Note: the PDK is modified. The flow below ran on ASAP7 with modified .lib files, in which the cells' delays, pin capacitances and power were randomly rescaled. The results are therefore not those of the original ASAP7. The other PDK files (.lef, .gds, wire RC) are unchanged.

[src/rtl/alu_pkg.sv]
// Shared types for the sequential ALU: opcode map, FSM states, flag bundle and
// the helper that decides whether an op needs the iterative mul/div unit.
package alu_pkg;

  typedef enum logic [3:0] {
    OP_ADD = 4'b0000,
    OP_SUB = 4'b0001,
    OP_MUL = 4'b0010,
    OP_DIV = 4'b0011,
    OP_AND = 4'b0100,
    OP_OR  = 4'b0101,
    OP_NOT = 4'b0110,
    OP_SLL = 4'b0111,
    OP_SRL = 4'b1000,
    OP_SRA = 4'b1001
  } alu_op_e;

  typedef enum logic [1:0] {
    IDLE,
    BUSY,
    DONE
  } alu_state_e;

  localparam logic [3:0] OP_LAST = 4'b1001;

  typedef struct packed {
    logic zero;
    logic carry;
    logic overflow;
    logic div_zero;
    logic illegal_op;
  } alu_flags_t;

  // Divide by zero short-circuits to a one-cycle result, so only a real divide
  // takes the multi-cycle path.
  function automatic logic is_iterative(logic [3:0] op, logic b_zero);
    return (op == OP_MUL) || ((op == OP_DIV) && !b_zero);
  endfunction

endpackage

[src/rtl/alu_seq_if.sv]
// Issue and result channels of the sequential ALU, both valid/ready.
// master = issue logic + writeback side, slave = the ALU.
interface alu_seq_if #(
  parameter int N = 8
);
  logic         in_valid;
  logic         in_ready;
  logic [N-1:0] a;
  logic [N-1:0] b;
  logic [3:0]   op;
  logic         out_valid;
  logic         out_ready;
  logic [N-1:0] result;
  logic [N-1:0] result_hi;
  logic         zero;
  logic         carry;
  logic         overflow;
  logic         div_zero;
  logic         illegal_op;

  modport master (
    output in_valid, a, b, op, out_ready,
    input  in_ready, out_valid, result, result_hi,
           zero, carry, overflow, div_zero, illegal_op
  );

  modport slave (
    input  in_valid, a, b, op, out_ready,
    output in_ready, out_valid, result, result_hi,
           zero, carry, overflow, div_zero, illegal_op
  );
endinterface

[src/rtl/alu_muldiv_iter.sv]
// Iterative unsigned shift-add multiplier / restoring divider, one bit per cycle.
// lo/hi show the value after the current step and are meaningful while done=1.
module alu_muldiv_iter #(
  parameter int N = 8
) (
  input  logic         clk,
  input  logic         rst,
  input  logic         start,
  input  logic         is_div,
  input  logic [N-1:0] a,
  input  logic [N-1:0] b,
  output logic         done,
  output logic [N-1:0] lo,
  output logic [N-1:0] hi
);
  localparam int SHW = $clog2(N);
  localparam logic [SHW-1:0] CNT_LAST = SHW'(N - 1);

  logic           busy;
  logic           div_q;
  logic [SHW-1:0] cnt;
  logic [N-1:0]   hi_q;     // partial product high half / running remainder
  logic [N-1:0]   lo_q;     // multiplier bits / dividend shifting into quotient
  logic [N-1:0]   opnd_q;   // multiplicand / divisor
  logic [N-1:0]   hi_nxt;
  logic [N-1:0]   lo_nxt;
  logic [N:0]     add_sum;
  logic [N:0]     shifted;
  logic [N:0]     trial;

  // NOTE: every variable gets a default at the top of an always_comb so no
  // path leaves it unassigned and no latch is inferred.
  always_comb begin
    hi_nxt  = hi_q;
    lo_nxt  = lo_q;
    add_sum = {1'b0, hi_q} + (lo_q[0] ? {1'b0, opnd_q} : '0);
    shifted = {hi_q, lo_q[N-1]};
    trial   = shifted - {1'b0, opnd_q};
    if (div_q) begin
      if (trial[N]) begin
        hi_nxt = shifted[N-1:0];
        lo_nxt = {lo_q[N-2:0], 1'b0};
      end else begin
        hi_nxt = trial[N-1:0];
        lo_nxt = {lo_q[N-2:0], 1'b1};
      end
    end else begin
      hi_nxt = add_sum[N:1];
      lo_nxt = {add_sum[0], lo_q[N-1:1]};
    end
  end

  assign done = busy && (cnt == CNT_LAST);
  assign lo   = lo_nxt;
  assign hi   = hi_nxt;

  // NOTE: sequential state uses non-blocking assignments so every register
  // samples pre-edge values regardless of statement order.
  always_ff @(posedge clk) begin
    if (rst) begin
      busy   <= 1'b0;
      div_q  <= 1'b0;
      cnt    <= '0;
      hi_q   <= '0;
      lo_q   <= '0;
      opnd_q <= '0;
    end else if (start) begin
      busy   <= 1'b1;
      div_q  <= is_div;
      cnt    <= '0;
      hi_q   <= '0;
      lo_q   <= a;
      opnd_q <= b;
    end else if (busy) begin
      hi_q <= hi_nxt;
      lo_q <= lo_nxt;
      cnt  <= cnt + 1'b1;
      if (done) busy <= 1'b0;
    end
  end

endmodule

[src/rtl/alu_seq.sv]
// Multi-cycle handshaked ALU: single-cycle ops resolve at accept, MUL/DIV run
// through the iterative unit; the result is held in DONE until consumed.
module alu_seq #(
  parameter int N = 8
) (
  input  logic     clk,
  input  logic     rst,
  alu_seq_if.slave bus
);
  import alu_pkg::*;

  localparam int SHW = $clog2(N);
  localparam logic [N-1:0] N_VEC = N[N-1:0];

  alu_state_e     state;
  alu_state_e     state_nxt;
  logic           in_ready;
  logic           out_valid;
  logic           accept;
  logic           go_iter;
  logic           div_q;
  logic           iter_done;
  logic [N-1:0]   iter_lo;
  logic [N-1:0]   iter_hi;
  logic [N-1:0]   sc_res;
  logic [N-1:0]   sc_hi;
  alu_flags_t     sc_flags;
  alu_flags_t     iter_flags;
  logic [N-1:0]   res_q;
  logic [N-1:0]   res_hi_q;
  alu_flags_t     flags_q;
  logic [N:0]     add_sum;
  logic [N:0]     sub_diff;
  logic [SHW-1:0] sh;
  logic           big_shift;

  assign accept  = bus.in_valid && in_ready;
  assign go_iter = accept && is_iterative(bus.op, bus.b == '0);

  always_ff @(posedge clk) begin
    if (rst) state <= IDLE;
    else     state <= state_nxt;
  end

  always_comb begin
    state_nxt = state;
    in_ready  = 1'b0;
    out_valid = 1'b0;
    case (state)
      IDLE: begin
        in_ready = 1'b1;
        if (bus.in_valid) state_nxt = go_iter ? BUSY : DONE;
      end
      BUSY: if (iter_done) state_nxt = DONE;
      DONE: begin
        out_valid = 1'b1;
        if (bus.out_ready) state_nxt = IDLE;
      end
      default: state_nxt = IDLE;
    endcase
  end

  alu_muldiv_iter #(.N(N)) u_iter (
    .clk    (clk),
    .rst    (rst),
    .start  (go_iter),
    .is_div (bus.op == OP_DIV),
    .a      (bus.a),
    .b      (bus.b),
    .done   (iter_done),
    .lo     (iter_lo),
    .hi     (iter_hi)
  );

  // Single-cycle datapath, evaluated on the live operands and captured at accept.
  always_comb begin
    sc_res    = '0;
    sc_hi     = '0;
    sc_flags  = '0;
    add_sum   = {1'b0, bus.a} + {1'b0, bus.b};
    sub_diff  = {1'b0, bus.a} - {1'b0, bus.b};
    sh        = bus.b[SHW-1:0];
    big_shift = (bus.b >= N_VEC);
    case (alu_op_e'(bus.op))
      OP_ADD: begin
        sc_res            = add_sum[N-1:0];
        sc_flags.carry    = add_sum[N];
        sc_flags.overflow = (bus.a[N-1] == bus.b[N-1]) && (add_sum[N-1] != bus.a[N-1]);
      end
      OP_SUB: begin
        sc_res            = sub_diff[N-1:0];
        sc_flags.carry    = sub_diff[N];
        sc_flags.overflow = (bus.a[N-1] != bus.b[N-1]) && (sub_diff[N-1] != bus.a[N-1]);
      end
      OP_MUL: ;
      OP_DIV: begin
        // Only reached with b == 0; real divides go through the iterative unit.
        sc_res            = '1;
        sc_hi             = bus.a;
        sc_flags.div_zero = 1'b1;
      end
      OP_AND: sc_res = bus.a & bus.b;
      OP_OR:  sc_res = bus.a | bus.b;
      OP_NOT: sc_res = ~bus.a;
      OP_SLL: sc_res = big_shift ? '0 : (bus.a << sh);
      OP_SRL: sc_res = big_shift ? '0 : (bus.a >> sh);
      OP_SRA: sc_res = big_shift ? {N{bus.a[N-1]}} : N'($signed(bus.a) >>> sh);
      default: sc_flags.illegal_op = 1'b1;
    endcase
    sc_flags.zero = (sc_res == '0) && !sc_flags.illegal_op;
  end

  always_comb begin
    iter_flags       = '0;
    iter_flags.zero  = (iter_lo == '0);
    iter_flags.carry = !div_q && (iter_hi != '0);
  end

  always_ff @(posedge clk) begin
    if (rst) begin
      div_q    <= 1'b0;
      res_q    <= '0;
      res_hi_q <= '0;
      flags_q  <= '0;
    end else begin
      if (accept) div_q <= (bus.op == OP_DIV);
      if (accept && !go_iter) begin
        res_q    <= sc_res;
        res_hi_q <= sc_hi;
        flags_q  <= sc_flags;
      end else if ((state == BUSY) && iter_done) begin
        res_q    <= iter_lo;
        res_hi_q <= iter_hi;
        flags_q  <= iter_flags;
      end
    end
  end

  assign bus.in_ready   = in_ready;
  assign bus.out_valid  = out_valid;
  assign bus.result     = res_q;
  assign bus.result_hi  = res_hi_q;
  assign bus.zero       = flags_q.zero;
  assign bus.carry      = flags_q.carry;
  assign bus.overflow   = flags_q.overflow;
  assign bus.div_zero   = flags_q.div_zero;
  assign bus.illegal_op = flags_q.illegal_op;

endmodule
[src/flat_wrapper.sv]
// flat-port wrapper written by rule: the top's interface ports become plain ports
module alu_seq_flat import alu_pkg::*;
#(
  parameter int N = 8
)
  (clk, rst, bus_in_valid, bus_a, bus_b, bus_op, bus_out_ready, bus_in_ready, bus_out_valid, bus_result, bus_result_hi, bus_zero, bus_carry, bus_overflow, bus_div_zero, bus_illegal_op);
  alu_seq_if #(.N(N)) bus_i ();
  input  logic clk;
  input  logic rst;
  input wire logic [$bits(bus_i.in_valid)-1:0] bus_in_valid;
  input wire logic [$bits(bus_i.a)-1:0] bus_a;
  input wire logic [$bits(bus_i.b)-1:0] bus_b;
  input wire logic [$bits(bus_i.op)-1:0] bus_op;
  input wire logic [$bits(bus_i.out_ready)-1:0] bus_out_ready;
  output wire logic [$bits(bus_i.in_ready)-1:0] bus_in_ready;
  output wire logic [$bits(bus_i.out_valid)-1:0] bus_out_valid;
  output wire logic [$bits(bus_i.result)-1:0] bus_result;
  output wire logic [$bits(bus_i.result_hi)-1:0] bus_result_hi;
  output wire logic [$bits(bus_i.zero)-1:0] bus_zero;
  output wire logic [$bits(bus_i.carry)-1:0] bus_carry;
  output wire logic [$bits(bus_i.overflow)-1:0] bus_overflow;
  output wire logic [$bits(bus_i.div_zero)-1:0] bus_div_zero;
  output wire logic [$bits(bus_i.illegal_op)-1:0] bus_illegal_op;
  assign bus_i.in_valid = bus_in_valid;
  assign bus_i.a = bus_a;
  assign bus_i.b = bus_b;
  assign bus_i.op = bus_op;
  assign bus_i.out_ready = bus_out_ready;
  assign bus_in_ready = bus_i.in_ready;
  assign bus_out_valid = bus_i.out_valid;
  assign bus_result = bus_i.result;
  assign bus_result_hi = bus_i.result_hi;
  assign bus_zero = bus_i.zero;
  assign bus_carry = bus_i.carry;
  assign bus_overflow = bus_i.overflow;
  assign bus_div_zero = bus_i.div_zero;
  assign bus_illegal_op = bus_i.illegal_op;
  alu_seq #(.N(N)) u_core (.clk(clk), .rst(rst), .bus(bus_i));
endmodule
[config.mk]
export PLATFORM = asap7
export DESIGN_NAME = alu_seq_flat
export DESIGN_NICKNAME = d
export VERILOG_FILES = /design/src/rtl/alu_pkg.sv /design/src/rtl/alu_seq_if.sv /design/src/rtl/alu_muldiv_iter.sv /design/src/rtl/alu_seq.sv /design/src/flat_wrapper.sv
export SDC_FILE = /design/constraint.sdc
export NUM_CORES = 1
export LEC_CHECK = 0
export ABC_AREA = 1
export ABC_CLOCK_PERIOD_IN_PS = 810
export BUFFER_PORTS_ARGS = -buffer_cell BUFx2_ASAP7_75t_R
export CORE_ASPECT_RATIO = 1.2
export CORE_MARGIN = 1
export CORE_UTILIZATION = 30
export CORNER = TC
export CTS_CLUSTER_SIZE = 20
export DETAILED_ROUTE_END_ITERATION = 6
export PLACE_DENSITY = 0.6
export SKIP_LAST_GASP = 1
export SLEW_MARGIN = 20
export SYNTH_ARGS = -nofsm -noshare
export SYNTH_HDL_FRONTEND = slang
export SYNTH_SLANG_ARGS = --single-unit
export TC_NLDM_LIB_FILES = /design/modified/asap7sc7p5t_AO_RVT_TT_nldm_211120.lib /design/modified/asap7sc7p5t_INVBUF_RVT_TT_nldm_220122.lib /design/modified/asap7sc7p5t_OA_RVT_TT_nldm_211120.lib /design/modified/asap7sc7p5t_SIMPLE_RVT_TT_nldm_211120.lib /design/modified/asap7sc7p5t_SEQ_RVT_TT_nldm_220123.lib
[constraint.sdc]
# times in ps, capacitances in fF
create_clock -name clk -period 810 [get_ports clk]
set_input_delay 0 -clock clk [delete_from_list [all_inputs] [get_ports clk]]
set_output_delay 0 -clock clk [all_outputs]
set_load 5 [all_outputs]
[asap7_excerpts/config.mk]
# From asap7/config.mk (excerpt)
# A value set with ?= is a default, which the design's own settings replace.
export DONT_USE_CELLS          = *x1p*_ASAP7* *xp*_ASAP7*
export DONT_USE_CELLS          += SDF* ICG*
export PLACE_DENSITY ?= 0.60
export MIN_ROUTING_LAYER       ?= M2
export MIN_CLK_ROUTING_LAYER   ?= M4
export MAX_ROUTING_LAYER       ?= M7
[asap7_excerpts/tech.lef]
# From asap7/lef/asap7_tech_1x_201209.lef (excerpt)
LAYER M1
  TYPE ROUTING ;
  DIRECTION VERTICAL ;
  PITCH 0.036 ;
  WIDTH 0.018 ;
END M1
LAYER M2
  TYPE ROUTING ;
  DIRECTION HORIZONTAL ;
  WIDTH 0.018 ;
  PITCH 0.045 0.036 ;
END M2
LAYER M3
  TYPE ROUTING ;
  DIRECTION VERTICAL ;
  PITCH 0.036 ;
  WIDTH 0.018 ;
END M3
LAYER M4
  TYPE ROUTING ;
  DIRECTION HORIZONTAL ;
  PITCH 0.048 ;
  WIDTH 0.024 ;
END M4
LAYER M5
  TYPE ROUTING ;
  DIRECTION VERTICAL ;
  PITCH 0.048 ;
  WIDTH 0.024 ;
END M5
LAYER M6
  TYPE ROUTING ;
  DIRECTION HORIZONTAL ;
  PITCH 0.064 ;
  WIDTH 0.032 ;
END M6
LAYER M7
  TYPE ROUTING ;
  DIRECTION VERTICAL ;
  PITCH 0.064 ;
  WIDTH 0.032 ;
  TYPE ROUTING ;
  DIRECTION VERTICAL ;
END M7
# From asap7/lef/asap7sc7p5t_28_R_1x_220121a.lef (excerpt)
SITE asap7sc7p5t
  CLASS CORE ;
  SIZE 0.054 BY 0.270 ;
END asap7sc7p5t
[asap7_excerpts/setRC.tcl]
# From asap7/setRC.tcl (excerpt)
# kohm/um and fF/um, for estimates until the routed wires are extracted.
set_layer_rc -layer M2 -resistance 4.62311E-02 -capacitance 1.84542E-01
set_layer_rc -layer M3 -resistance 3.63251E-02 -capacitance 1.53955E-01
set_layer_rc -layer M4 -resistance 2.03083E-02 -capacitance 1.89434E-01
set_layer_rc -layer M5 -resistance 1.93005E-02 -capacitance 1.71593E-01
set_layer_rc -layer M6 -resistance 1.18619E-02 -capacitance 1.76146E-01
set_layer_rc -layer M7 -resistance 1.25311E-02 -capacitance 1.47030E-01
set_wire_rc -signal -resistance 3.23151E-02 -capacitance 1.73323E-01
set_wire_rc -clock -resistance 5.13971E-02 -capacitance 1.44549E-01
[asap7_excerpts/modified/cells.lib]
/* modified .lib (not the original values) */
/* Excerpt of the modified library that the flow read. Cells: for some kinds of gate, the type with
   the most total area after synthesis of the first run. Some cells of the worst setup path after
   layout of the first run are included. Delay tables are given for some arcs of that path, cut to
   the rows and columns near its slews and loads. The other tables are samples, cut to their first
   index points. Units and nominal conditions, the same in each file, are given once. Other cells,
   attributes and tables are omitted. */
/* /design/modified/asap7sc7p5t_AO_RVT_TT_nldm_211120.lib (modified) */
library (asap7sc7p5t_AO_RVT_TT_nldm_211120) {
  delay_model : table_lookup;
  capacitive_load_unit (1,ff);
  leakage_power_unit : "1pW";
  time_unit : "1ps";
  voltage_unit : "1V";
  nom_voltage : 0.7;
  lu_table_template (delay_template_7x7_x1) {
    variable_1 : input_net_transition;
    variable_2 : total_output_net_capacitance;
  }
  cell (AOI21x1_ASAP7_75t_R) {
    area : 0.11664;
    leakage_power () {
      value : 87.6017;
    }
    pin (Y) {
      direction : output;
      function : "(!A1 * !B) + (!A2 * !B)";
      max_capacitance : 23.04;
      timing () {
        related_pin : "A1";
        timing_sense : negative_unate;
        timing_type : combinational;
        cell_rise (delay_template_7x7_x1) {
          index_1 ("5, 10");
          index_2 ("0.36, 0.72, 1.44");
          values ( \
            "10.3622, 12.3001, 16.0237", \
            "11.9439, 13.8634, 17.6093" \
          );
        }
      }
    }
    pin (A1) {
      direction : input;
      capacitance : 1.39065;
      rise_capacitance : 1.37354;
      fall_capacitance : 1.39065;
    }
    pin (A2) {
      direction : input;
      capacitance : 1.20411;
      rise_capacitance : 1.20411;
      fall_capacitance : 1.20308;
    }
    pin (B) {
      direction : input;
      capacitance : 1.41796;
      rise_capacitance : 1.41796;
      fall_capacitance : 1.4155;
    }
  }
}
/* /design/modified/asap7sc7p5t_INVBUF_RVT_TT_nldm_220122.lib (modified) */
library (asap7sc7p5t_INVBUF_RVT_TT_nldm_211120) {
  lu_table_template (delay_template_7x7_x1) {
    variable_1 : input_net_transition;
    variable_2 : total_output_net_capacitance;
  }
  cell (INVx1_ASAP7_75t_R) {
    area : 0.04374;
    pin (Y) {
      direction : output;
      function : "!A";
      max_capacitance : 46.08;
      timing () {
        related_pin : "A";
        timing_sense : negative_unate;
        timing_type : combinational;
        cell_rise (delay_template_7x7_x1) {
          index_1 ("80, 160");
          index_2 ("2.88, 5.76, 11.52");
          values ( \
            "48.0385, 67.3563, 96.662", \
            "65.7956, 92.7158, 131.564" \
          );
        }
      }
    }
    pin (A) {
      direction : input;
      capacitance : 0.60133;
      rise_capacitance : 0.60133;
      fall_capacitance : 0.601058;
    }
  }
}
/* /design/modified/asap7sc7p5t_OA_RVT_TT_nldm_211120.lib (modified) */
library (asap7sc7p5t_OA_RVT_TT_nldm_211120) {
  lu_table_template (delay_template_7x7_x1) {
    variable_1 : input_net_transition;
    variable_2 : total_output_net_capacitance;
  }
  cell (OA21x2_ASAP7_75t_R) {
    area : 0.10206;
    leakage_power () {
      value : 94.2457;
    }
    pin (Y) {
      direction : output;
      function : "(A1 * B) + (A2 * B)";
      max_capacitance : 92.16;
      timing () {
        related_pin : "A1";
        timing_sense : positive_unate;
        timing_type : combinational;
        cell_rise (delay_template_7x7_x1) {
          index_1 ("5, 10");
          index_2 ("1.44, 2.88, 5.76");
          values ( \
            "30.9213, 36.3277, 45.7113", \
            "33.1509, 38.5535, 47.9255" \
          );
        }
      }
    }
    pin (A1) {
      direction : input;
      capacitance : 0.759917;
      rise_capacitance : 0.749589;
      fall_capacitance : 0.759917;
    }
    pin (A2) {
      direction : input;
      capacitance : 0.801301;
      rise_capacitance : 0.799976;
      fall_capacitance : 0.801301;
    }
    pin (B) {
      direction : input;
      capacitance : 0.784536;
      rise_capacitance : 0.784536;
      fall_capacitance : 0.774202;
    }
  }
}
/* /design/modified/asap7sc7p5t_SIMPLE_RVT_TT_nldm_211120.lib (modified) */
library (asap7sc7p5t_SIMPLE_RVT_TT_nldm_211120) {
  lu_table_template (delay_template_7x7_x1) {
    variable_1 : input_net_transition;
    variable_2 : total_output_net_capacitance;
  }
  cell (AND2x2_ASAP7_75t_R) {
    area : 0.08748;
    leakage_power () {
      value : 128.816;
    }
    pin (Y) {
      direction : output;
      function : "(A * B)";
      max_capacitance : 92.16;
      timing () {
        related_pin : "B";
        timing_sense : positive_unate;
        timing_type : combinational;
        cell_fall (delay_template_7x7_x1) {
          index_1 ("20, 40, 80");
          index_2 ("1.44, 2.88");
          values ( \
            "22.9101, 25.8161", \
            "28.9826, 31.9894", \
            "37.5357, 40.7389" \
          );
        }
      }
    }
    pin (A) {
      direction : input;
      capacitance : 0.541325;
      rise_capacitance : 0.541325;
      fall_capacitance : 0.526515;
    }
    pin (B) {
      direction : input;
      capacitance : 0.589481;
      rise_capacitance : 0.589148;
      fall_capacitance : 0.589481;
    }
  }
}
/* /design/modified/asap7sc7p5t_SEQ_RVT_TT_nldm_220123.lib (modified) */
library (asap7sc7p5t_SEQ_RVT_TT_nldm_220123) {
  lu_table_template (delay_template_7x7) {
    variable_1 : input_net_transition;
    variable_2 : total_output_net_capacitance;
  }
  power_lut_template (passive_power_template_7x1) {
    variable_1 : input_transition_time;
  }
  cell (DFFHQNx1_ASAP7_75t_R) {
    area : 0.2916;
    leakage_power () {
      value : 170.005;
    }
    pin (QN) {
      direction : output;
      function : "IQN";
      max_capacitance : 46.08;
      timing () {
        related_pin : "CLK";
        timing_sense : non_unate;
        timing_type : rising_edge;
        cell_fall (delay_template_7x7) {
          index_1 ("20, 40, 80, 160");
          index_2 ("5.76, 11.52");
          values ( \
            "108.465, 137.765", \
            "116.46, 145.781", \
            "127.463, 156.772", \
            "142.275, 171.607" \
          );
        }
      }
    }
    pin (CLK) {
      direction : input;
      capacitance : 0.517462;
      rise_capacitance : 0.517169;
      fall_capacitance : 0.517462;
      internal_power () {
        when : "(!D * !QN)";
        fall_power (passive_power_template_7x1) {
          index_1 ("5, 10");
          values ( \
            "0.711558, 0.707302" \
          );
        }
      }
    }
    pin (D) {
      direction : input;
      capacitance : 0.609116;
      rise_capacitance : 0.609116;
      fall_capacitance : 0.60572;
    }
    ff (IQN,IQNN) {
      clocked_on : "CLK";
      next_state : "!D";
    }
  }
}
Results with the modified .lib:
# After elaboration in Yosys (flattened, before gate mapping)

Index checks and enable logic that the tools add are counted.

Register bits: 53
Bits in latches: 0
Memory bits (writable): 0
Bits in read-only memories: 0
Bits of input ports: 24
Output and inout port bits: 23
Logic and storage cells: 102
Memories kept: 0

Add/sub/neg operators: 5
$mul: 0
Div/mod/pow operators: 0
Magnitude comparators: 1
Eq/ne operators: 19
Shift-type cells: 3
Multiplexer cells: 31
Bitwise operators: 3
Reduce and logical (&&, ||, !) cells: 25

Operators with widths:

| operator             | number |
|---|---|
| $mux W8              | 14 |
| $pmux W8 S9          | 1 |
| $logic_not A8 Y1     | 3 |
| $eq A4 B3 Y1 const B | 4 |
| $logic_and A1 B1 Y1  | 10 |
| $mux W5              | 2 |
| $reduce_or A10 Y1    | 1 |
| $add A8 B8 Y9        | 1 |
| $add A8 B9 Y9        | 1 |
| $sub A8 B8 Y9        | 1 |
| $sub A9 B8 Y9        | 1 |
| $and A8 B8 Y8        | 1 |
| $eq A4 B2 Y1 const B | 2 |
| $eq A4 B4 Y1 const B | 2 |
| $ge A8 B4 Y1 const B | 1 |
| $mux W1              | 8 |
| $mux W2              | 4 |
| $not A8 Y8           | 1 |
| $or A8 B8 Y8         | 1 |
| $reduce_bool A8 Y1   | 1 |
| $shl A8 B3 Y8        | 1 |
| $shr A8 B3 Y8        | 1 |
| $sshr A8 B3 Y8       | 1 |
| $pmux W2 S3          | 1 |
| other kinds (17)     | 23 |

# Longest topological paths before layout

Gate-level depths: netlist of the first run.

Word-level depth: 8
Mapped depth: 18
Gate-level depth less buffers: 17

# Hierarchy

From an unflattened synthesis of the first run, not the netlist that was laid out.

Cell total of the unflattened synthesis: 837
Area, all modules: 85.643 µm²

Modules (own cells, without submodules):

| module          | instances | cells each | area an instance (µm²) | seq. area each (µm²) |
|---|---|---|---|---|
| alu_seq         | 1         | 506        | 49.543                 | 6.998 |
| alu_muldiv_iter | 1         | 331        | 36.100                 | 8.456 |

# Worst setup path before layout of the first run

No wires, ideal clock.

Path kind: reg-to-reg
From: register u_core.u_iter.lo_q[0]
To: register u_core.flags_q (netlist bit u_core.bus.carry)
Setup time: 30.6 ps
Data arrival time: 589.6 ps
Data required time: 779.4 ps
Path slack: 189.8 ps
Stages on the path, launching flop included: 15
Path buffers: 1
Period minus slack after synthesis: 620.2 ps
Cells stage by stage: DFFHQNx1 BUFx2 OR3x1 FAx1 FAx1 INVx1 AO21x1 XNOR2x2 NOR2x1 AOI21x1 AND2x2 AND2x4 AOI21x1 INVx2 AOI21x1

Longest elaborated chain between the ends: 7

Ends and longest elaborated chain:

| item                     | RTL line              | RTL |
|---|---|---|
| start: declaration       | alu_muldiv_iter.sv:23 | `logic [N-1:0] lo_q;` |
| start signal: assignment | alu_muldiv_iter.sv:76 | `lo_q <= lo_nxt;` |
| $mux W8                  | alu_muldiv_iter.sv:36 | `add_sum = {1'b0, hi_q} + (lo_q[0] ? {1'b0, opnd_q} : '0);` |
| $add A8 B9 Y9            | alu_muldiv_iter.sv:36 |  |
| $mux W8                  | alu_muldiv_iter.sv:39 | `if (div_q) begin` |
| $reduce_bool A8 Y1       | alu_seq.sv:116        | `iter_flags.carry = !div_q && (iter_hi != '0);` |
| $logic_and A1 B1 Y1      | alu_seq.sv:116        |  |
| $mux W5                  | alu_seq.sv:131        | `end else if ((state == BUSY) && iter_done) begin` |
| $mux W5                  | alu_seq.sv:127        | `if (accept && !go_iter) begin` |
| end signal: assignment   | alu_seq.sv:130        | `flags_q <= sc_flags;` |
| end signal: assignment   | alu_seq.sv:134        | `flags_q <= iter_flags;` |
| end: declaration         | alu_seq.sv:31         | `alu_flags_t flags_q;` |

No other way between the ends. The select of a mux whose other input is x is not followed.
A chain may end at the register's enable or synchronous reset.

# Worst setup path after layout of the first run

Same ends and word-level chain as after synthesis.

# Cells and area after synthesis of the first run, for the excerpt's cell types

Cells by type:

| cell                          | number | total area (µm²) |
|---|---|---|
| DFFHQNx1                      | 53     | 15.455 |
| AND2x2                        | 96     | 8.398 |
| AOI21x1                       | 65     | 7.582 |
| OA21x2                        | 56     | 5.715 |
| INVx1                         | 106    | 4.636 |
| types not in the excerpt (40) | 415    | 41.538 |
| total                         | 791    | 83.325 |

# Cell delays on the worst setup path of the routed design of the first run

Loads are pin plus wire capacitance. Wire resistance can move a delay away from a plain table lookup.

Path kind: reg-to-reg
Clock arrival at the launching flip-flop: 79.7 ps

Arc by arc:

| cell           | timing arc | edges        | input wire delay (ps) | input transition (ps) | output load (fF) | cell delay (ps) |
|---|---|---|---|---|---|---|
| DFFHQNx1       | CLK to QN  | rise to fall | 0.0                   | 43.3                  | 6.17             | 119.0 |
| INVx1          | A to Y     | fall to rise | 0.9                   | 81.7                  | 6.44             | 71.0 |
| NAND2x1        | B to Y     | rise to fall | 0.5                   | 90.3                  | 2.58             | 47.5 |
| FAx1           | A to CON   | fall to rise | 0.2                   | 59.4                  | 4.47             | 67.7 |
| FAx1           | B to CON   | rise to fall | 0.4                   | 114.6                 | 2.74             | 60.9 |
| [5 not listed] | --         | --           | --                    | --                    | --               | -- |
| AND2x2         | B to Y     | fall to fall | 0.4                   | 41.7                  | 1.17             | 28.8 |
| AND2x4         | A to Y     | fall to fall | 0.1                   | 9.5                   | 1.34             | 18.0 |
| AOI21x1        | A2 to Y    | fall to rise | 0.1                   | 6.7                   | 1.19             | 15.9 |
| INVx2          | A to Y     | rise to fall | 0.0                   | 25.8                  | 1.40             | 12.8 |
| AOI21x1        | A2 to Y    | fall to rise | 0.2                   | 13.5                  | 0.77             | 16.0 |

Data arrival time: 730.4 ps
Data required time: 869.9 ps
Path slack: 139.5 ps

Results with the modified .lib:
==> flow_summary.html, run 1 <==
<table>
<tr><th>Metric</th><th>Value</th></tr>
<tr><th colspan="2">Hold path</th></tr>
<tr><td>Tightest Hold Check Type</td><td>input pin to register</td></tr>
<tr><th colspan="2">STA</th></tr>
<tr><td>Final count of negative-setup-slack endpoints</td><td>0</td></tr>
<tr><td>Maximum clock frequency</td><td>1.49 GHz</td></tr>
<tr><td>Unrepaired setup endpoints after global routing</td><td>false</td></tr>
<tr><td>Slew Limit Fails</td><td>0</td></tr>
<tr><td>Max-slew headroom</td><td>34.2%</td></tr>
<tr><td>Setup ws final</td><td>139 ps</td></tr>
<tr><td>Number of hold violations in the final report</td><td>0</td></tr>
<tr><td>Final clock period utilization by the worst path</td><td>82.8%</td></tr>
<tr><td>Summed negative setup slack over all endpoints</td><td>0 ps</td></tr>
<tr><td>Final critical-path required period</td><td>671 ps</td></tr>
<tr><td>Setup Skew</td><td>10.9 ps</td></tr>
<tr><td>Slew at the pin with the worst max-slew slack</td><td>210 ps</td></tr>
<tr><th colspan="2">CTS</th></tr>
<tr><td>Count of clock tree sinks</td><td>53</td></tr>
<tr><td>Clock slew seen by the registers of the worst setup and hold paths</td><td>51 ps</td></tr>
<tr><td>Number of buffers added by the clock tree synthesis step</td><td>5</td></tr>
<tr><td>CTS tree</td><td>done</td></tr>
<tr><td>Post-cts gate resize count</td><td>0</td></tr>
<tr><td>Number of hold buffers added after CTS</td><td>27</td></tr>
<tr><td>Clock Root Buffer</td><td>BUFx4_ASAP7_75t_R</td></tr>
<tr><td>Buffers inserted during post-CTS setup optimization</td><td>0</td></tr>
<tr><td>H-tree depth reported by CTS</td><td>2</td></tr>
<tr><td>Clock Latency Late Sink</td><td>85 ps</td></tr>
<tr><td>Buffers from clock root to sink, at most</td><td>2</td></tr>
<tr><th colspan="2">Layout</th></tr>
<tr><td>Nets</td><td>872</td></tr>
<tr><td>Final core utilization</td><td>33.3%</td></tr>
<tr><td>Ratio of cells with drive above 1 in the final layout</td><td>36.3%</td></tr>
<tr><td>Layout area overhead</td><td>9.54%</td></tr>
<tr><td>Layout fillers</td><td>1,366</td></tr>
<tr><td>Final cell count without fillers</td><td>977</td></tr>
<tr><td>Register Area</td><td>15.5 µm²</td></tr>
<tr><td>ANT cells</td><td>0</td></tr>
<tr><td>Final cell area excluding filler cells</td><td>91.3 µm²</td></tr>
<tr><td>Total area of multi-input combinational cells</td><td>59.2 µm²</td></tr>
<tr><th colspan="2">Route</th></tr>
<tr><td>Initial DRT Pass Iterations</td><td>4</td></tr>
<tr><td>Vias</td><td>6,904</td></tr>
<tr><td>Routed len/inst</td><td>2.21 µm</td></tr>
<tr><td>Number of DRC violations after detailed routing</td><td>0</td></tr>
<tr><td>Number of antenna-violating nets in the routed design</td><td>0</td></tr>
<tr><td>Via density per instance</td><td>7.07</td></tr>
<tr><td>Post-detailed-routing wire length</td><td>2160 µm</td></tr>
<tr><td>Number of DRC markers after the initial detailed-route iteration</td><td>140</td></tr>
<tr><th colspan="2">Synth</th></tr>
<tr><td>Sequential cell area fraction in the yosys report</td><td>18.5%</td></tr>
<tr><td>Syn. warnings</td><td>1</td></tr>
<tr><td>Fraction of post-synthesis cell area in the top cell type by area</td><td>18.5%</td></tr>
<tr><td>Synth area leaders</td><td>DFFHQNx1_ASAP7_75t_R, AND2x2_ASAP7_75t_R, AOI21x1_ASAP7_75t_R</td></tr>
<tr><td>Syn_area_per_cell</td><td>0.105 µm²</td></tr>
<tr><td>Gate count after technology mapping</td><td>791</td></tr>
<tr><td>Post-synthesis cell type with the largest combined area</td><td>DFFHQNx1_ASAP7_75t_R</td></tr>
<tr><td>#FFs+latches synth</td><td>53</td></tr>
<tr><td>Async set-reset flop share out of synthesis</td><td>0%</td></tr>
<tr><td>Post-synthesis net count</td><td>821</td></tr>
<tr><td>Count of distinct cell types in the synthesized netlist</td><td>45</td></tr>
<tr><td>Main flop type after synthesis</td><td>DFFHQNx1_ASAP7_75t_R</td></tr>
<tr><td>Post-synthesis instance area</td><td>83.3 µm²</td></tr>
<tr><th colspan="2">Die</th></tr>
<tr><td>DIE AREA</td><td>349 µm²</td></tr>
<tr><td>Area of the core</td><td>274 µm²</td></tr>
<tr><td>Die width</td><td>17.2 µm</td></tr>
<tr><td>Chip height</td><td>20.3 µm</td></tr>
<tr><td>Initial core utilization</td><td>30.4%</td></tr>
<tr><td>Count of standard-cell rows</td><td>67</td></tr>
<tr><td>Top-level I/O count</td><td>47</td></tr>
<tr><th colspan="2">Power and ir drop</th></tr>
<tr><td>Power density over the cells</td><td>3390 mW/mm²</td></tr>
<tr><td>Max VDD drop</td><td>1.32 mV</td></tr>
<tr><td>Leakage power figure</td><td>0.0632 µW</td></tr>
<tr><th colspan="2">Placement</th></tr>
<tr><td>Estimated wirelength of the detail-placed design</td><td>1720 µm</td></tr>
<tr><td>Post-place setup slack</td><td>149 ps</td></tr>
<tr><td>Instance count after placement with tap cells included</td><td>941</td></tr>
<tr><td>Port-buffer cells</td><td>46</td></tr>
<tr><td>Total placed instance area</td><td>87.8 µm²</td></tr>
<tr><td>Weighted congestion at the end of routability-driven global placement</td><td>0.576</td></tr>
<tr><th colspan="2">Critical path</th></tr>
<tr><td>CP Class</td><td>register to register</td></tr>
<tr><td>Critical Path End Type</td><td>register</td></tr>
<tr><td>Cell repeated most along the worst path</td><td>AOI21x1_ASAP7_75t_R</td></tr>
<tr><td>Largest fanout on the critical path</td><td>8</td></tr>
<tr><td>Worst path cell trace</td><td>INVx1 &gt; NAND2x1 &gt; FAx1 &gt; FAx1 &gt; INVx1 &gt; AO21x1 &gt; XNOR2x2 &gt; NOR2x1 &gt; AOI21x1 &gt; AND2x2 &gt; AND2x4 &gt; AOI21x1 &gt; INVx2 &gt; AOI21x1</td></tr>
<tr><td>Crit path max-delay cell type</td><td>DFFHQNx1_ASAP7_75t_R</td></tr>
<tr><td>Required time at the endpoint of the critical path</td><td>870 ps</td></tr>
<tr><td>Maximum single-stage delay on the critical path</td><td>119 ps</td></tr>
<tr><td>Arrival time at the worst endpoint</td><td>730 ps</td></tr>
<tr><td>Kind of start point of the critical path</td><td>register</td></tr>
<tr><th colspan="2">Global routing</th></tr>
<tr><td>Global-route wire length before repair</td><td>3310 µm</td></tr>
<tr><td>Total grt overflow</td><td>0</td></tr>
<tr><td>Pin count of the biggest net entering global routing</td><td>23</td></tr>
<tr><td>Via count of the first global-routing pass</td><td>6,247</td></tr>
<tr><td>Tot GR Track Use</td><td>7.44%</td></tr>
<tr><th colspan="2">Flow run</th></tr>
<tr><td>Max-cap violations</td><td>0</td></tr>
<tr><th colspan="2">Status</th></tr>
<tr><td>Result of the run</td><td>finished, final reports clean</td></tr>
</table>
==> power breakdown <==
| part | switching (µW) | leakage (µW) | total (µW) | internal, µW |
|---|---|---|---|---|
| clock network | 32.1 | 0.00126 | 70.8 | 38.7 |
| registers | 4.59 | 0.00872 | 107 | 103 |
| logic | 67.2 | 0.0533 | 131 | 63.7 |
==> metal layers <==
| layer | routed length, µm | GRT usage, % | vias up |
|---|---|---|---|
| M6 | 0 | 0 | 0 |
| M5 | 45 | 1.32 | 0 |
| M3 | 1240 | 17.9 | 351 |
| M7 | 0 | 0 | - |
| M4 | 152 | 1.09 | 46 |
| M1 | - | - | 2717 |
| M2 | 726 | 15.0 | 3790 |
==> state kept, by name (all words and copies together) (netlist names), 2 cells and up <==
register	cells
u_core.state	2
u_core.u_iter.lo_q	8
u_core.bus.result_hi	8
u_core.u_iter.cnt	3
u_core.bus.result	8
u_core.u_iter.hi_q	8
u_core.u_iter.opnd_q	8
==> synthesized netlist by cell type, types with 5 or more instances <==
library cell / instances
AND2x2_ASAP7_75t_R: 96
AND2x4_ASAP7_75t_R: 5
AOI21x1_ASAP7_75t_R: 65
OA21x2_ASAP7_75t_R: 56
NOR2x1_ASAP7_75t_R: 64
OAI21x1_ASAP7_75t_R: 17
FAx1_ASAP7_75t_R: 6
NOR2x2_ASAP7_75t_R: 11
OA211x2_ASAP7_75t_R: 9
AO21x1_ASAP7_75t_R: 80
BUFx2_ASAP7_75t_R: 26
NAND2x1_ASAP7_75t_R: 28
DFFHQNx1_ASAP7_75t_R: 53
INVx1_ASAP7_75t_R: 106
AO221x1_ASAP7_75t_R: 8
AND3x1_ASAP7_75t_R: 63
OR2x2_ASAP7_75t_R: 7
BUFx6f_ASAP7_75t_R: 6
OR3x1_ASAP7_75t_R: 28
INVx2_ASAP7_75t_R: 6
NAND2x2_ASAP7_75t_R: 7
==> critical path, delay by kind of cell, from the launching register on <==
| kind | cells | cell delay, ps |
|---|---|---|
| AOI/OAI and AO/OA | 4 | 102 |
| xor gates and xnor gates | 1 | 68 |
| adders and majority gates | 2 | 129 |
| buffers and inverters | 3 | 117 |
| DFF | 1 | 119 |
| and+or+nand+nor | 4 | 114 |
==> cells by family after synthesis <==
kind of cell / Yosys count / share of synthesized area, %
and+or+nand+nor: 321 / 35.8
xor gates and xnor gates: 7 / 1.35
buffers and inverters: 151 / 10.4
DFF: 53 / 18.5
AOI/OAI and AO/OA: 248 / 31.6
adders and majority gates: 11 / 2.29
==> final timing paths <==
check / startpoint / to / slack [ps] / cells past startpoint
setup / recovery: u_core.u_iter.lo_q[0] / u_core.bus.carry / 139 / 14
hold / removal: bus_out_ready / u_core.state[1] / 0.08 / 6
setup reg to reg: u_core.u_iter.lo_q[0] / u_core.bus.carry / 139 / 14
hold reg to reg: u_core.bus.result[2] / u_core.bus.result[2] / 91 / 1
==> cells in the final DEF, fill, tap and decap left out, types with 53 or more instances in the layout <==
cell and count:
AOI21x1_ASAP7_75t_R 65, INVx1_ASAP7_75t_R 106, BUFx2_ASAP7_75t_R 74, AND3x1_ASAP7_75t_R 63
AO21x1_ASAP7_75t_R 80, DFFHQNx1_ASAP7_75t_R 53, AND2x2_ASAP7_75t_R 96, OA21x2_ASAP7_75t_R 56
NOR2x1_ASAP7_75t_R 64
==> through the flow <==
step / total power [µW] / hold slack, ps
after floorplan: 225 / 12.6
after global placement: 239 / 54.7
after detailed placement: 239 / 54.9
after CTS: 309 / 0.0299
after global routing: 316 / 1.33
final: 309 / 0.0826
==> cell type report <==
type                       instances  share of cell area (%)
sequential                        53                    16.9
multi-input combinational        587                    64.9
timing repair buffer              81                    6.58
tap                              134                    4.28
inverter                         114                    5.70
clock inverter                     2                   0.703
clock buffer                       6                   0.911
Note: power is estimated with default switching activity, not from simulation.
==> inputs of run 2 (changes only) <==
--- a/config.mk
+++ b/config.mk
@@ -6,7 +6,7 @@
 export NUM_CORES = 1
 export LEC_CHECK = 0
 export ABC_AREA = 1
-export ABC_CLOCK_PERIOD_IN_PS = 810
+export ABC_CLOCK_PERIOD_IN_PS = 640
 export BUFFER_PORTS_ARGS = -buffer_cell BUFx2_ASAP7_75t_R
 export CORE_ASPECT_RATIO = 1.2
 export CORE_MARGIN = 1
==> constraint.sdc (replaced) <==
# times in ps, capacitances in fF
create_clock -name clk -period 640 [get_ports clk]
set_input_delay 0 -clock clk [delete_from_list [all_inputs] [get_ports clk]]
set_output_delay 0 -clock clk [all_outputs]
set_load 5 [all_outputs]
Results with the modified .lib:
==> run 2 against run 1 <==
Flip-flop and latch count unchanged; total power increased by 20%; clock-buffer cell count decreased by 1; utilization about the same; critical endpoint unchanged; maximum frequency increased by 12%; non-clock buffer count increased by 4; register-to-register slack got worse by 100 ps; routed wire length decreased by 1.4%; cell count increased by 0.41%; critical path type unchanged; final area about the same; via count decreased by 1.2%; clock power about the same.
==> flow_summary.html, run 2 (synthesized netlist as in run 1, its figures left out) <==
<table>
<tr><th>Metric</th><th>Value</th></tr>
<tr><th colspan="2">Status</th></tr>
<tr><td>Result of the run</td><td>finished, final reports clean</td></tr>
<tr><th colspan="2">Global routing</th></tr>
<tr><td>Global-route wire length before repair</td><td>3270 µm (-1.2%)</td></tr>
<tr><td>Pin count of the biggest net entering global routing</td><td>33 (+43%)</td></tr>
<tr><td>Total grt overflow</td><td>0 (unchanged)</td></tr>
<tr><td>Tot GR Track Use</td><td>7.35% (-0.090 points)</td></tr>
<tr><td>Via count of the first global-routing pass</td><td>6,266 (+0.30%)</td></tr>
<tr><th colspan="2">Layout</th></tr>
<tr><td>Final cell count without fillers</td><td>981 (+0.41%)</td></tr>
<tr><td>Final cell area excluding filler cells</td><td>91.2 µm² (about the same)</td></tr>
<tr><td>Total area of multi-input combinational cells</td><td>59.2 µm² (unchanged)</td></tr>
<tr><td>Layout fillers</td><td>1,384 (+1.3%)</td></tr>
<tr><td>Final core utilization</td><td>33.2% (about the same)</td></tr>
<tr><td>Leading cell types in the layout, fill and taps excluded</td><td>INVx1_ASAP7_75t_R, AND2x2_ASAP7_75t_R, AO21x1_ASAP7_75t_R, BUFx2_ASAP7_75t_R, AOI21x1_ASAP7_75t_R</td></tr>
<tr><td>Most frequent standard cell in the layout excluding fill and tap cells</td><td>INVx1_ASAP7_75t_R</td></tr>
<tr><td>Layout area overhead</td><td>9.47% (about the same)</td></tr>
<tr><td>Ratio of cells with drive above 1 in the final layout</td><td>36.6% (+0.30 points)</td></tr>
<tr><td>ANT cells</td><td>0 (unchanged)</td></tr>
<tr><td>Register Area</td><td>15.5 µm² (unchanged)</td></tr>
<tr><td>Nets</td><td>876 (+0.46%)</td></tr>
<tr><th colspan="2">Route</th></tr>
<tr><td>Vias</td><td>6,823 (-1.2%)</td></tr>
<tr><td>Wire length on M4</td><td>140 µm (-7.9%)</td></tr>
<tr><td>Post-detailed-routing wire length</td><td>2130 µm (-1.4%)</td></tr>
<tr><td>M2 wire length</td><td>741 µm (+2.1%)</td></tr>
<tr><td>Number of DRC markers after the initial detailed-route iteration</td><td>155 (+11%)</td></tr>
<tr><td>Routed len/inst</td><td>2.17 µm (-1.8%)</td></tr>
<tr><td>Wire length on M3</td><td>1200 µm (-3.3%)</td></tr>
<tr><td>Initial DRT Pass Iterations</td><td>4 (unchanged)</td></tr>
<tr><td>Number of antenna-violating nets in the routed design</td><td>0 (unchanged)</td></tr>
<tr><td>Via density per instance</td><td>6.96 (-1.6%)</td></tr>
<tr><td>Number of DRC violations after detailed routing</td><td>0 (unchanged)</td></tr>
<tr><th colspan="2">Die</th></tr>
<tr><td>DIE AREA</td><td>349 µm² (unchanged)</td></tr>
<tr><td>Top-level I/O count</td><td>47 (unchanged)</td></tr>
<tr><td>Area of the core</td><td>274 µm² (unchanged)</td></tr>
<tr><td>Initial core utilization</td><td>30.4% (unchanged)</td></tr>
<tr><td>Die width</td><td>17.2 µm (unchanged)</td></tr>
<tr><td>Count of standard-cell rows</td><td>67 (unchanged)</td></tr>
<tr><td>Chip height</td><td>20.3 µm (unchanged)</td></tr>
<tr><th colspan="2">Flow run</th></tr>
<tr><td>Max-cap violations</td><td>0 (unchanged)</td></tr>
<tr><th colspan="2">CTS</th></tr>
<tr><td>Clock slew seen by the registers of the worst setup and hold paths</td><td>44 ps (-7 ps)</td></tr>
<tr><td>Buffers from clock root to sink, at most</td><td>2 (unchanged)</td></tr>
<tr><td>Clock Latency Late Sink</td><td>81 ps (-4 ps)</td></tr>
<tr><td>H-tree depth reported by CTS</td><td>2 (unchanged)</td></tr>
<tr><td>Count of clock tree sinks</td><td>53 (unchanged)</td></tr>
<tr><td>CTS tree</td><td>done</td></tr>
<tr><td>Post-cts gate resize count</td><td>0 (unchanged)</td></tr>
<tr><td>Clock Root Buffer</td><td>BUFx4_ASAP7_75t_R</td></tr>
<tr><td>Number of buffers added by the clock tree synthesis step</td><td>5 (unchanged)</td></tr>
<tr><th colspan="2">Power and ir drop</th></tr>
<tr><td>Leakage power figure</td><td>0.0637 µW (+0.71%)</td></tr>
<tr><td>Net switching share of the total power</td><td>34.8% (+1.2 points)</td></tr>
<tr><td>Gate power share</td><td>44.7% (+2.3 points)</td></tr>
<tr><td>Power density over the cells</td><td>4080 mW/mm² (+21%)</td></tr>
<tr><td>Clock network power share</td><td>19.0% (-3.9 points)</td></tr>
<tr><td>Switching component of the power</td><td>130 µW (+25%)</td></tr>
<tr><td>Max VDD drop</td><td>1.48 mV (+12%)</td></tr>
<tr><td>Reg power frac</td><td>36.3% (+1.6 points)</td></tr>
<tr><td>Internal power of the cells</td><td>243 µW (+18%)</td></tr>
<tr><th colspan="2">Placement</th></tr>
<tr><td>Port-buffer cells</td><td>46 (unchanged)</td></tr>
<tr><td>Total placed instance area</td><td>88.3 µm² (+0.60%)</td></tr>
<tr><td>Estimated wirelength of the detail-placed design</td><td>1720 µm (+0.36%)</td></tr>
<tr><td>Instance count after placement with tap cells included</td><td>947 (+0.64%)</td></tr>
<tr><td>Weighted congestion at the end of routability-driven global placement</td><td>0.560 (-2.7%)</td></tr>
<tr><th colspan="2">Critical path</th></tr>
<tr><td>Largest fanout on the critical path</td><td>8 (unchanged)</td></tr>
<tr><td>Arrival time at the worst endpoint</td><td>661 ps (-70 ps)</td></tr>
<tr><td>Required time at the endpoint of the critical path</td><td>700 ps (-170 ps)</td></tr>
<tr><td>Kind of start point of the critical path</td><td>register</td></tr>
<tr><td>CP Class</td><td>register to register</td></tr>
<tr><td>Critical Path End Type</td><td>register</td></tr>
<tr><th colspan="2">STA</th></tr>
<tr><td>Final count of negative-setup-slack endpoints</td><td>0 (unchanged)</td></tr>
<tr><td>Slew Limit Fails</td><td>0 (unchanged)</td></tr>
<tr><td>Summed negative setup slack over all endpoints</td><td>0 ps (unchanged)</td></tr>
<tr><td>Slew at the pin with the worst max-slew slack</td><td>206 ps (-4.77 ps)</td></tr>
<tr><td>Max-slew headroom</td><td>35.7% (+1.5 points)</td></tr>
<tr><td>Final critical-path required period</td><td>601 ps (-69.7 ps)</td></tr>
<tr><td>Setup Skew</td><td>7.68 ps (-3.26 ps)</td></tr>
<tr><td>Maximum clock frequency</td><td>1.66 GHz (+12%)</td></tr>
<tr><td>Final clock period utilization by the worst path</td><td>93.9% (+11 points)</td></tr>
<tr><td>Unrepaired setup endpoints after global routing</td><td>false</td></tr>
<tr><td>Number of hold violations in the final report</td><td>0 (unchanged)</td></tr>
<tr><th colspan="2">Hold path</th></tr>
<tr><td>Tightest Hold Check Type</td><td>input pin to register</td></tr>
</table>
-- run 2: repair_timing --
action | 4_1_cts | 5_1_grt
hold buffers | 26 | 0
hold endpoints to repair | 34 | 0
setup buffers | 0 | 0
-- run 2: layout make-up --
cell class	count	area share [%]
repair buffers	85	7.00
well taps	134	4.28
inverters	114	5.71
clock buffers	5	0.559
clock inverters	3	0.575
flip-flops and latches	53	16.9
multi-input cells	587	64.9
-- run 2: path summary, 6_finish.rpt --
path,start,to,slack (ps),cells past startpoint
setup / recovery,u_core.u_iter.opnd_q[0],u_core.bus.carry,39,16
hold / removal,bus_a[3],u_core.u_iter.lo_q[3],2,3
setup reg to reg,u_core.u_iter.opnd_q[0],u_core.bus.carry,39,16
hold reg to reg,u_core.bus.result[2],u_core.bus.result[2],92,1
-- run 2: routing by layer --
layer	share of wire, %	vias to the layer above	GRT usage (%)
M4	6.6	44	1.10
M7	0	-	0
M3	56	296	17.5
M5	2.4	0	1.48
M6	0	0	0
M2	35	3759	14.9
M1	-	2724	-
-- run 2: worst max-delay path, cell delays in order, from the launching register on --
cell and delay (ps):
DFFHQNx1_ASAP7_75t_R 111, INVx1_ASAP7_75t_R 30, AND2x2_ASAP7_75t_R 30, FAx1_ASAP7_75t_R 23
INVx1_ASAP7_75t_R 34, AO21x2_ASAP7_75t_R 43, AOI21x1_ASAP7_75t_R 36, NAND2x2_ASAP7_75t_R 27
AOI21x1_ASAP7_75t_R 40, NOR2x2_ASAP7_75t_R 50, AOI21x1_ASAP7_75t_R 30, AOI21x1_ASAP7_75t_R 32
AND2x2_ASAP7_75t_R 29, AND2x4_ASAP7_75t_R 18, AOI21x1_ASAP7_75t_R 16, INVx2_ASAP7_75t_R 13
AOI21x1_ASAP7_75t_R 15
-- run 2: power by group through the flow --
stage               logic (µW)  registers (µW)  clock network (µW)
floorplan                  145             140                   0
global placement           162             141                   0
CTS                        166             135                71.7
detailed placement         162             141                   0
finish                     166             135                70.6
global route               172             136                74.2
-- run 2: stage by stage --
stage	setup WS, ps	total power [µW]	hold WS (ps)
finish	39.2	372	1.64
global route	14.6	382	1.36
CTS	43.0	373	0.0392
detailed placement	52.7	303	54.1
global placement	61.2	303	53.4
floorplan	19.8	285	12.6
==> inputs of run 3 (changes only) <==
--- a/config.mk
+++ b/config.mk
@@ -5,7 +5,7 @@
 export SDC_FILE = /design/constraint.sdc
 export NUM_CORES = 1
 export LEC_CHECK = 0
-export ABC_AREA = 1
+export ABC_AREA = 0
 export ABC_CLOCK_PERIOD_IN_PS = 640
 export BUFFER_PORTS_ARGS = -buffer_cell BUFx2_ASAP7_75t_R
 export CORE_ASPECT_RATIO = 1.2
Results with the modified .lib:
==> run 3 against run 2 <==
The run now ends with negative setup slack unresolved; register-to-register slack got worse by 71 ps; clock skew decreased by 1.2 ps; utilization up 0.25 points; worst setup slack worse by 71 ps; flip-flop and latch count did not move; critical endpoint is now u_core.u_iter.hi_q[6].
==> flow_summary.html, run 3 <==
<table>
<tr><th>Metric</th><th>Value</th></tr>
<tr><th colspan="2">Critical path</th></tr>
<tr><td>Maximum single-stage delay on the critical path</td><td>114 ps (+3 ps)</td></tr>
<tr><td>Critical Path End Type</td><td>register</td></tr>
<tr><td>Reg2reg setup slack</td><td>-32 ps (-71 ps)</td></tr>
<tr><td>Worst path cell trace</td><td>OR3x1 &gt; FAx1 &gt; FAx1 &gt; OA21x2 &gt; OA21x2 &gt; OA211x2 &gt; OAI22x1 &gt; AO222x2 &gt; XNOR2x2 &gt; AOI21x1 &gt; NAND2x1 &gt; OA211x2</td></tr>
<tr><td>Arrival time at the worst endpoint</td><td>749 ps (+88 ps)</td></tr>
<tr><td>Largest fanout on the critical path</td><td>5 (-3)</td></tr>
<tr><td>Crit path max-delay cell type</td><td>DFFHQNx2_ASAP7_75t_R</td></tr>
<tr><td>CP Class</td><td>register to register</td></tr>
<tr><td>Kind of start point of the critical path</td><td>register</td></tr>
<tr><td>Required time at the endpoint of the critical path</td><td>717 ps (+17 ps)</td></tr>
<tr><th colspan="2">Layout</th></tr>
<tr><td>Final core utilization</td><td>33.5% (+0.25 points)</td></tr>
<tr><td>Register Area</td><td>15.5 µm² (about the same)</td></tr>
<tr><td>Final cell count without fillers</td><td>911 (-7.1%)</td></tr>
<tr><td>Total area of multi-input combinational cells</td><td>60.2 µm² (+1.6%)</td></tr>
<tr><td>Layout fillers</td><td>1,379 (-0.36%)</td></tr>
<tr><td>Ratio of cells with drive above 1 in the final layout</td><td>44.4% (+7.8 points)</td></tr>
<tr><td>Nets</td><td>807 (-7.9%)</td></tr>
<tr><td>ANT cells</td><td>0 (unchanged)</td></tr>
<tr><td>Layout area overhead</td><td>10.4%</td></tr>
<tr><td>Leading cell types in the layout, fill and taps excluded</td><td>INVx1_ASAP7_75t_R, OA211x2_ASAP7_75t_R, AO21x1_ASAP7_75t_R, BUFx2_ASAP7_75t_R, DFFHQNx1_ASAP7_75t_R</td></tr>
<tr><th colspan="2">Flow run</th></tr>
<tr><td>Max-cap violations</td><td>0 (unchanged)</td></tr>
<tr><th colspan="2">Synth</th></tr>
<tr><td>Top post-synthesis cells by count</td><td>INVx1_ASAP7_75t_R, OA211x2_ASAP7_75t_R, AO21x1_ASAP7_75t_R</td></tr>
<tr><td>Syn_area_per_cell</td><td>0.115 µm² (+8.9%)</td></tr>
<tr><td>Post-synthesis instance area</td><td>83.3 µm² (about the same)</td></tr>
<tr><td>Sequential cell area fraction in the yosys report</td><td>18.6% (about the same)</td></tr>
<tr><td>Dominant cell by count in the synthesized netlist</td><td>INVx1_ASAP7_75t_R</td></tr>
<tr><td>Syn. warnings</td><td>1 (unchanged)</td></tr>
<tr><td>Gate count after technology mapping</td><td>726 (-8.2%)</td></tr>
<tr><td>Post-synthesis net count</td><td>756 (-7.9%)</td></tr>
<tr><td>Fraction of post-synthesis cell area in the top cell type by area</td><td>18.6% (about the same)</td></tr>
<tr><td>Synth area leaders</td><td>DFFHQNx1_ASAP7_75t_R, OA211x2_ASAP7_75t_R, AO21x1_ASAP7_75t_R</td></tr>
<tr><td>#FFs+latches synth</td><td>53 (unchanged)</td></tr>
<tr><td>Post-synthesis cell type with the largest combined area</td><td>DFFHQNx1_ASAP7_75t_R</td></tr>
<tr><td>Count of distinct cell types in the synthesized netlist</td><td>45 (unchanged)</td></tr>
<tr><td>Main flop type after synthesis</td><td>DFFHQNx1_ASAP7_75t_R</td></tr>
<tr><td>Async set-reset flop share out of synthesis</td><td>0% (unchanged)</td></tr>
<tr><th colspan="2">STA</th></tr>
<tr><td>Unrepaired setup endpoints after global routing</td><td>true</td></tr>
<tr><td>Setup Skew</td><td>6.45 ps (-1.23 ps)</td></tr>
<tr><td>Setup ws final</td><td>-31.6 ps (-70.7 ps)</td></tr>
<tr><td>Max-slew headroom</td><td>32.8% (-2.9 points)</td></tr>
<tr><td>Slew Limit Fails</td><td>0 (unchanged)</td></tr>
<tr><td>Final clock period utilization by the worst path</td><td>105% (+11 points)</td></tr>
<tr><td>Maximum clock frequency</td><td>1.49 GHz (-11%)</td></tr>
<tr><td>Worst slack on hold paths</td><td>4.44 ps (+2.80 ps)</td></tr>
<tr><td>Number of hold violations in the final report</td><td>0 (unchanged)</td></tr>
<tr><td>Slew at the pin with the worst max-slew slack</td><td>215 ps (+9.27 ps)</td></tr>
<tr><td>Final critical-path required period</td><td>672 ps (+70.7 ps)</td></tr>
<tr><td>Final count of negative-setup-slack endpoints</td><td>5 (+5)</td></tr>
<tr><th colspan="2">Global routing</th></tr>
<tr><td>Global-route wire length before repair</td><td>3450 µm (+5.8%)</td></tr>
<tr><td>Tot GR Track Use</td><td>7.73% (+0.38 points)</td></tr>
<tr><td>Via count of the first global-routing pass</td><td>6,327 (+0.97%)</td></tr>
<tr><td>Pin count of the biggest net entering global routing</td><td>27 (-18%)</td></tr>
<tr><td>Total grt overflow</td><td>0 (unchanged)</td></tr>
<tr><th colspan="2">CTS</th></tr>
<tr><td>H-tree depth reported by CTS</td><td>2 (unchanged)</td></tr>
<tr><td>Count of clock tree sinks</td><td>53 (unchanged)</td></tr>
<tr><td>Clock Latency Late Sink</td><td>80 ps (about the same)</td></tr>
<tr><td>Clock slew seen by the registers of the worst setup and hold paths</td><td>41 ps (-3 ps)</td></tr>
<tr><td>CTS tree</td><td>done</td></tr>
<tr><td>Number of buffers added by the clock tree synthesis step</td><td>5 (unchanged)</td></tr>
<tr><td>Clock Root Buffer</td><td>BUFx4_ASAP7_75t_R</td></tr>
<tr><td>Buffers from clock root to sink, at most</td><td>2 (unchanged)</td></tr>
<tr><th colspan="2">Power and ir drop</th></tr>
<tr><td>Leakage power figure</td><td>0.0629 µW (-1.2%)</td></tr>
<tr><td>Max VDD drop</td><td>1.72 mV (+16%)</td></tr>
<tr><td>Power density over the cells</td><td>3950 mW/mm² (-3.3%)</td></tr>
<tr><th colspan="2">Status</th></tr>
<tr><td>Violations in the final reports</td><td>negative setup slack</td></tr>
<tr><td>Result of the run</td><td>complete, but fails checks</td></tr>
<tr><th colspan="2">Route</th></tr>
<tr><td>Post-detailed-routing wire length</td><td>2290 µm (+7.4%)</td></tr>
<tr><td>Number of DRC markers after the initial detailed-route iteration</td><td>190 (+23%)</td></tr>
<tr><td>Number of antenna-violating nets in the routed design</td><td>0 (unchanged)</td></tr>
<tr><td>Vias</td><td>7,082 (+3.8%)</td></tr>
<tr><td>Routed len/inst</td><td>2.51 µm (+16%)</td></tr>
<tr><td>Via density per instance</td><td>7.77 (+12%)</td></tr>
<tr><td>Initial DRT Pass Iterations</td><td>4 (unchanged)</td></tr>
<tr><td>Number of DRC violations after detailed routing</td><td>0 (unchanged)</td></tr>
<tr><th colspan="2">Die</th></tr>
<tr><td>Chip height</td><td>20.3 µm (about the same)</td></tr>
<tr><td>Count of standard-cell rows</td><td>67 (unchanged)</td></tr>
<tr><td>Initial core utilization</td><td>30.3% (about the same)</td></tr>
<tr><td>Top-level I/O count</td><td>47 (unchanged)</td></tr>
<tr><td>DIE AREA</td><td>348 µm² (about the same)</td></tr>
<tr><td>Area of the core</td><td>274 µm² (unchanged)</td></tr>
<tr><td>Die width</td><td>17.2 µm (about the same)</td></tr>
<tr><th colspan="2">Placement</th></tr>
<tr><td>Port-buffer cells</td><td>46 (unchanged)</td></tr>
<tr><td>Instance count after placement with tap cells included</td><td>882 (-6.9%)</td></tr>
<tr><td>Estimated wirelength of the detail-placed design</td><td>1760 µm (+2.0%)</td></tr>
<tr><td>Weighted congestion at the end of routability-driven global placement</td><td>0.558 (-0.37%)</td></tr>
<tr><th colspan="2">Hold path</th></tr>
<tr><td>Tightest Hold Check Type</td><td>input pin to register</td></tr>
</table>
run 3: worst paths after layout:
check,end,depth (start not counted),startpoint
hold reg to reg,u_core.bus.illegal_op,2,u_core.bus.illegal_op
setup / recovery,u_core.u_iter.hi_q[6],12,u_core.u_iter.lo_q[0]
hold / removal,u_core.u_iter.lo_q[1],3,bus_a[1]
setup reg to reg,u_core.u_iter.hi_q[6],12,u_core.u_iter.lo_q[0]
run 3: logic make-up after synthesis:
group	synth area share (%)
and+or+nand+nor	25.2
AOI/OAI and AO/OA	37.5
buffers and inverters	9.26
adders and majority gates	4.47
xor gates and xnor gates	5.01
DFF	18.6
run 3: report_power, final:
group,internal [µW],switching [µW],total (µW)
sequential,130,4.11,134
combinational,80.3,75.9,156
clock,35.4,36.8,72.2
run 3: worst max-delay path, delay by kind of cell (launching register included):
kind / cells / cell delay [ps]
xor gates and xnor gates: 1 / 73
and+or+nand+nor: 2 / 72
DFF: 1 / 114
AOI/OAI and AO/OA: 7 / 306
adders and majority gates: 2 / 102
run 3: timing repair:
item                                   in CTS  in global routing
setup buffers                               0                  5
setup endpoints to repair                   5                  8
hold buffers                               17                  0
pin swaps                                   8                 13
endpoints found under the hold margin      24                  0
resized for setup                           3                  5
run 3: through the flow:
step,setup WS [ps],power (µW),setup TNS [ps],cell area (µm²)
after global routing,-54.2,370,-202,91.9
after floorplan,-83.9,268,-368,83.4
after CTS,-39.2,361,-112,91.3
final,-31.6,363,-104,91.9
after detailed placement,-31.4,291,-86.1,89.0
after global placement,-24.4,291,-61.1,89.0
run 3: cell type report:
type / count / share of cell area [%]
Clock buffer: 6 / 0.714
Sequential cell: 53 / 16.8
Clock inverter: 1 / 0.381
Tap cell: 134 / 4.25
Timing Repair Buffer: 100 / 8.65
Inverter: 74 / 3.71
Multi-Input combinational cell: 543 / 65.5
run 3: per-layer routing:
metal / global-route usage, % / wire (µm)
M4: 0.534 / 145
M6: 0 / 0
M3: 18.1 / 1280
M7: 0 / 0
M2: 16.5 / 811
M5: 1.65 / 52
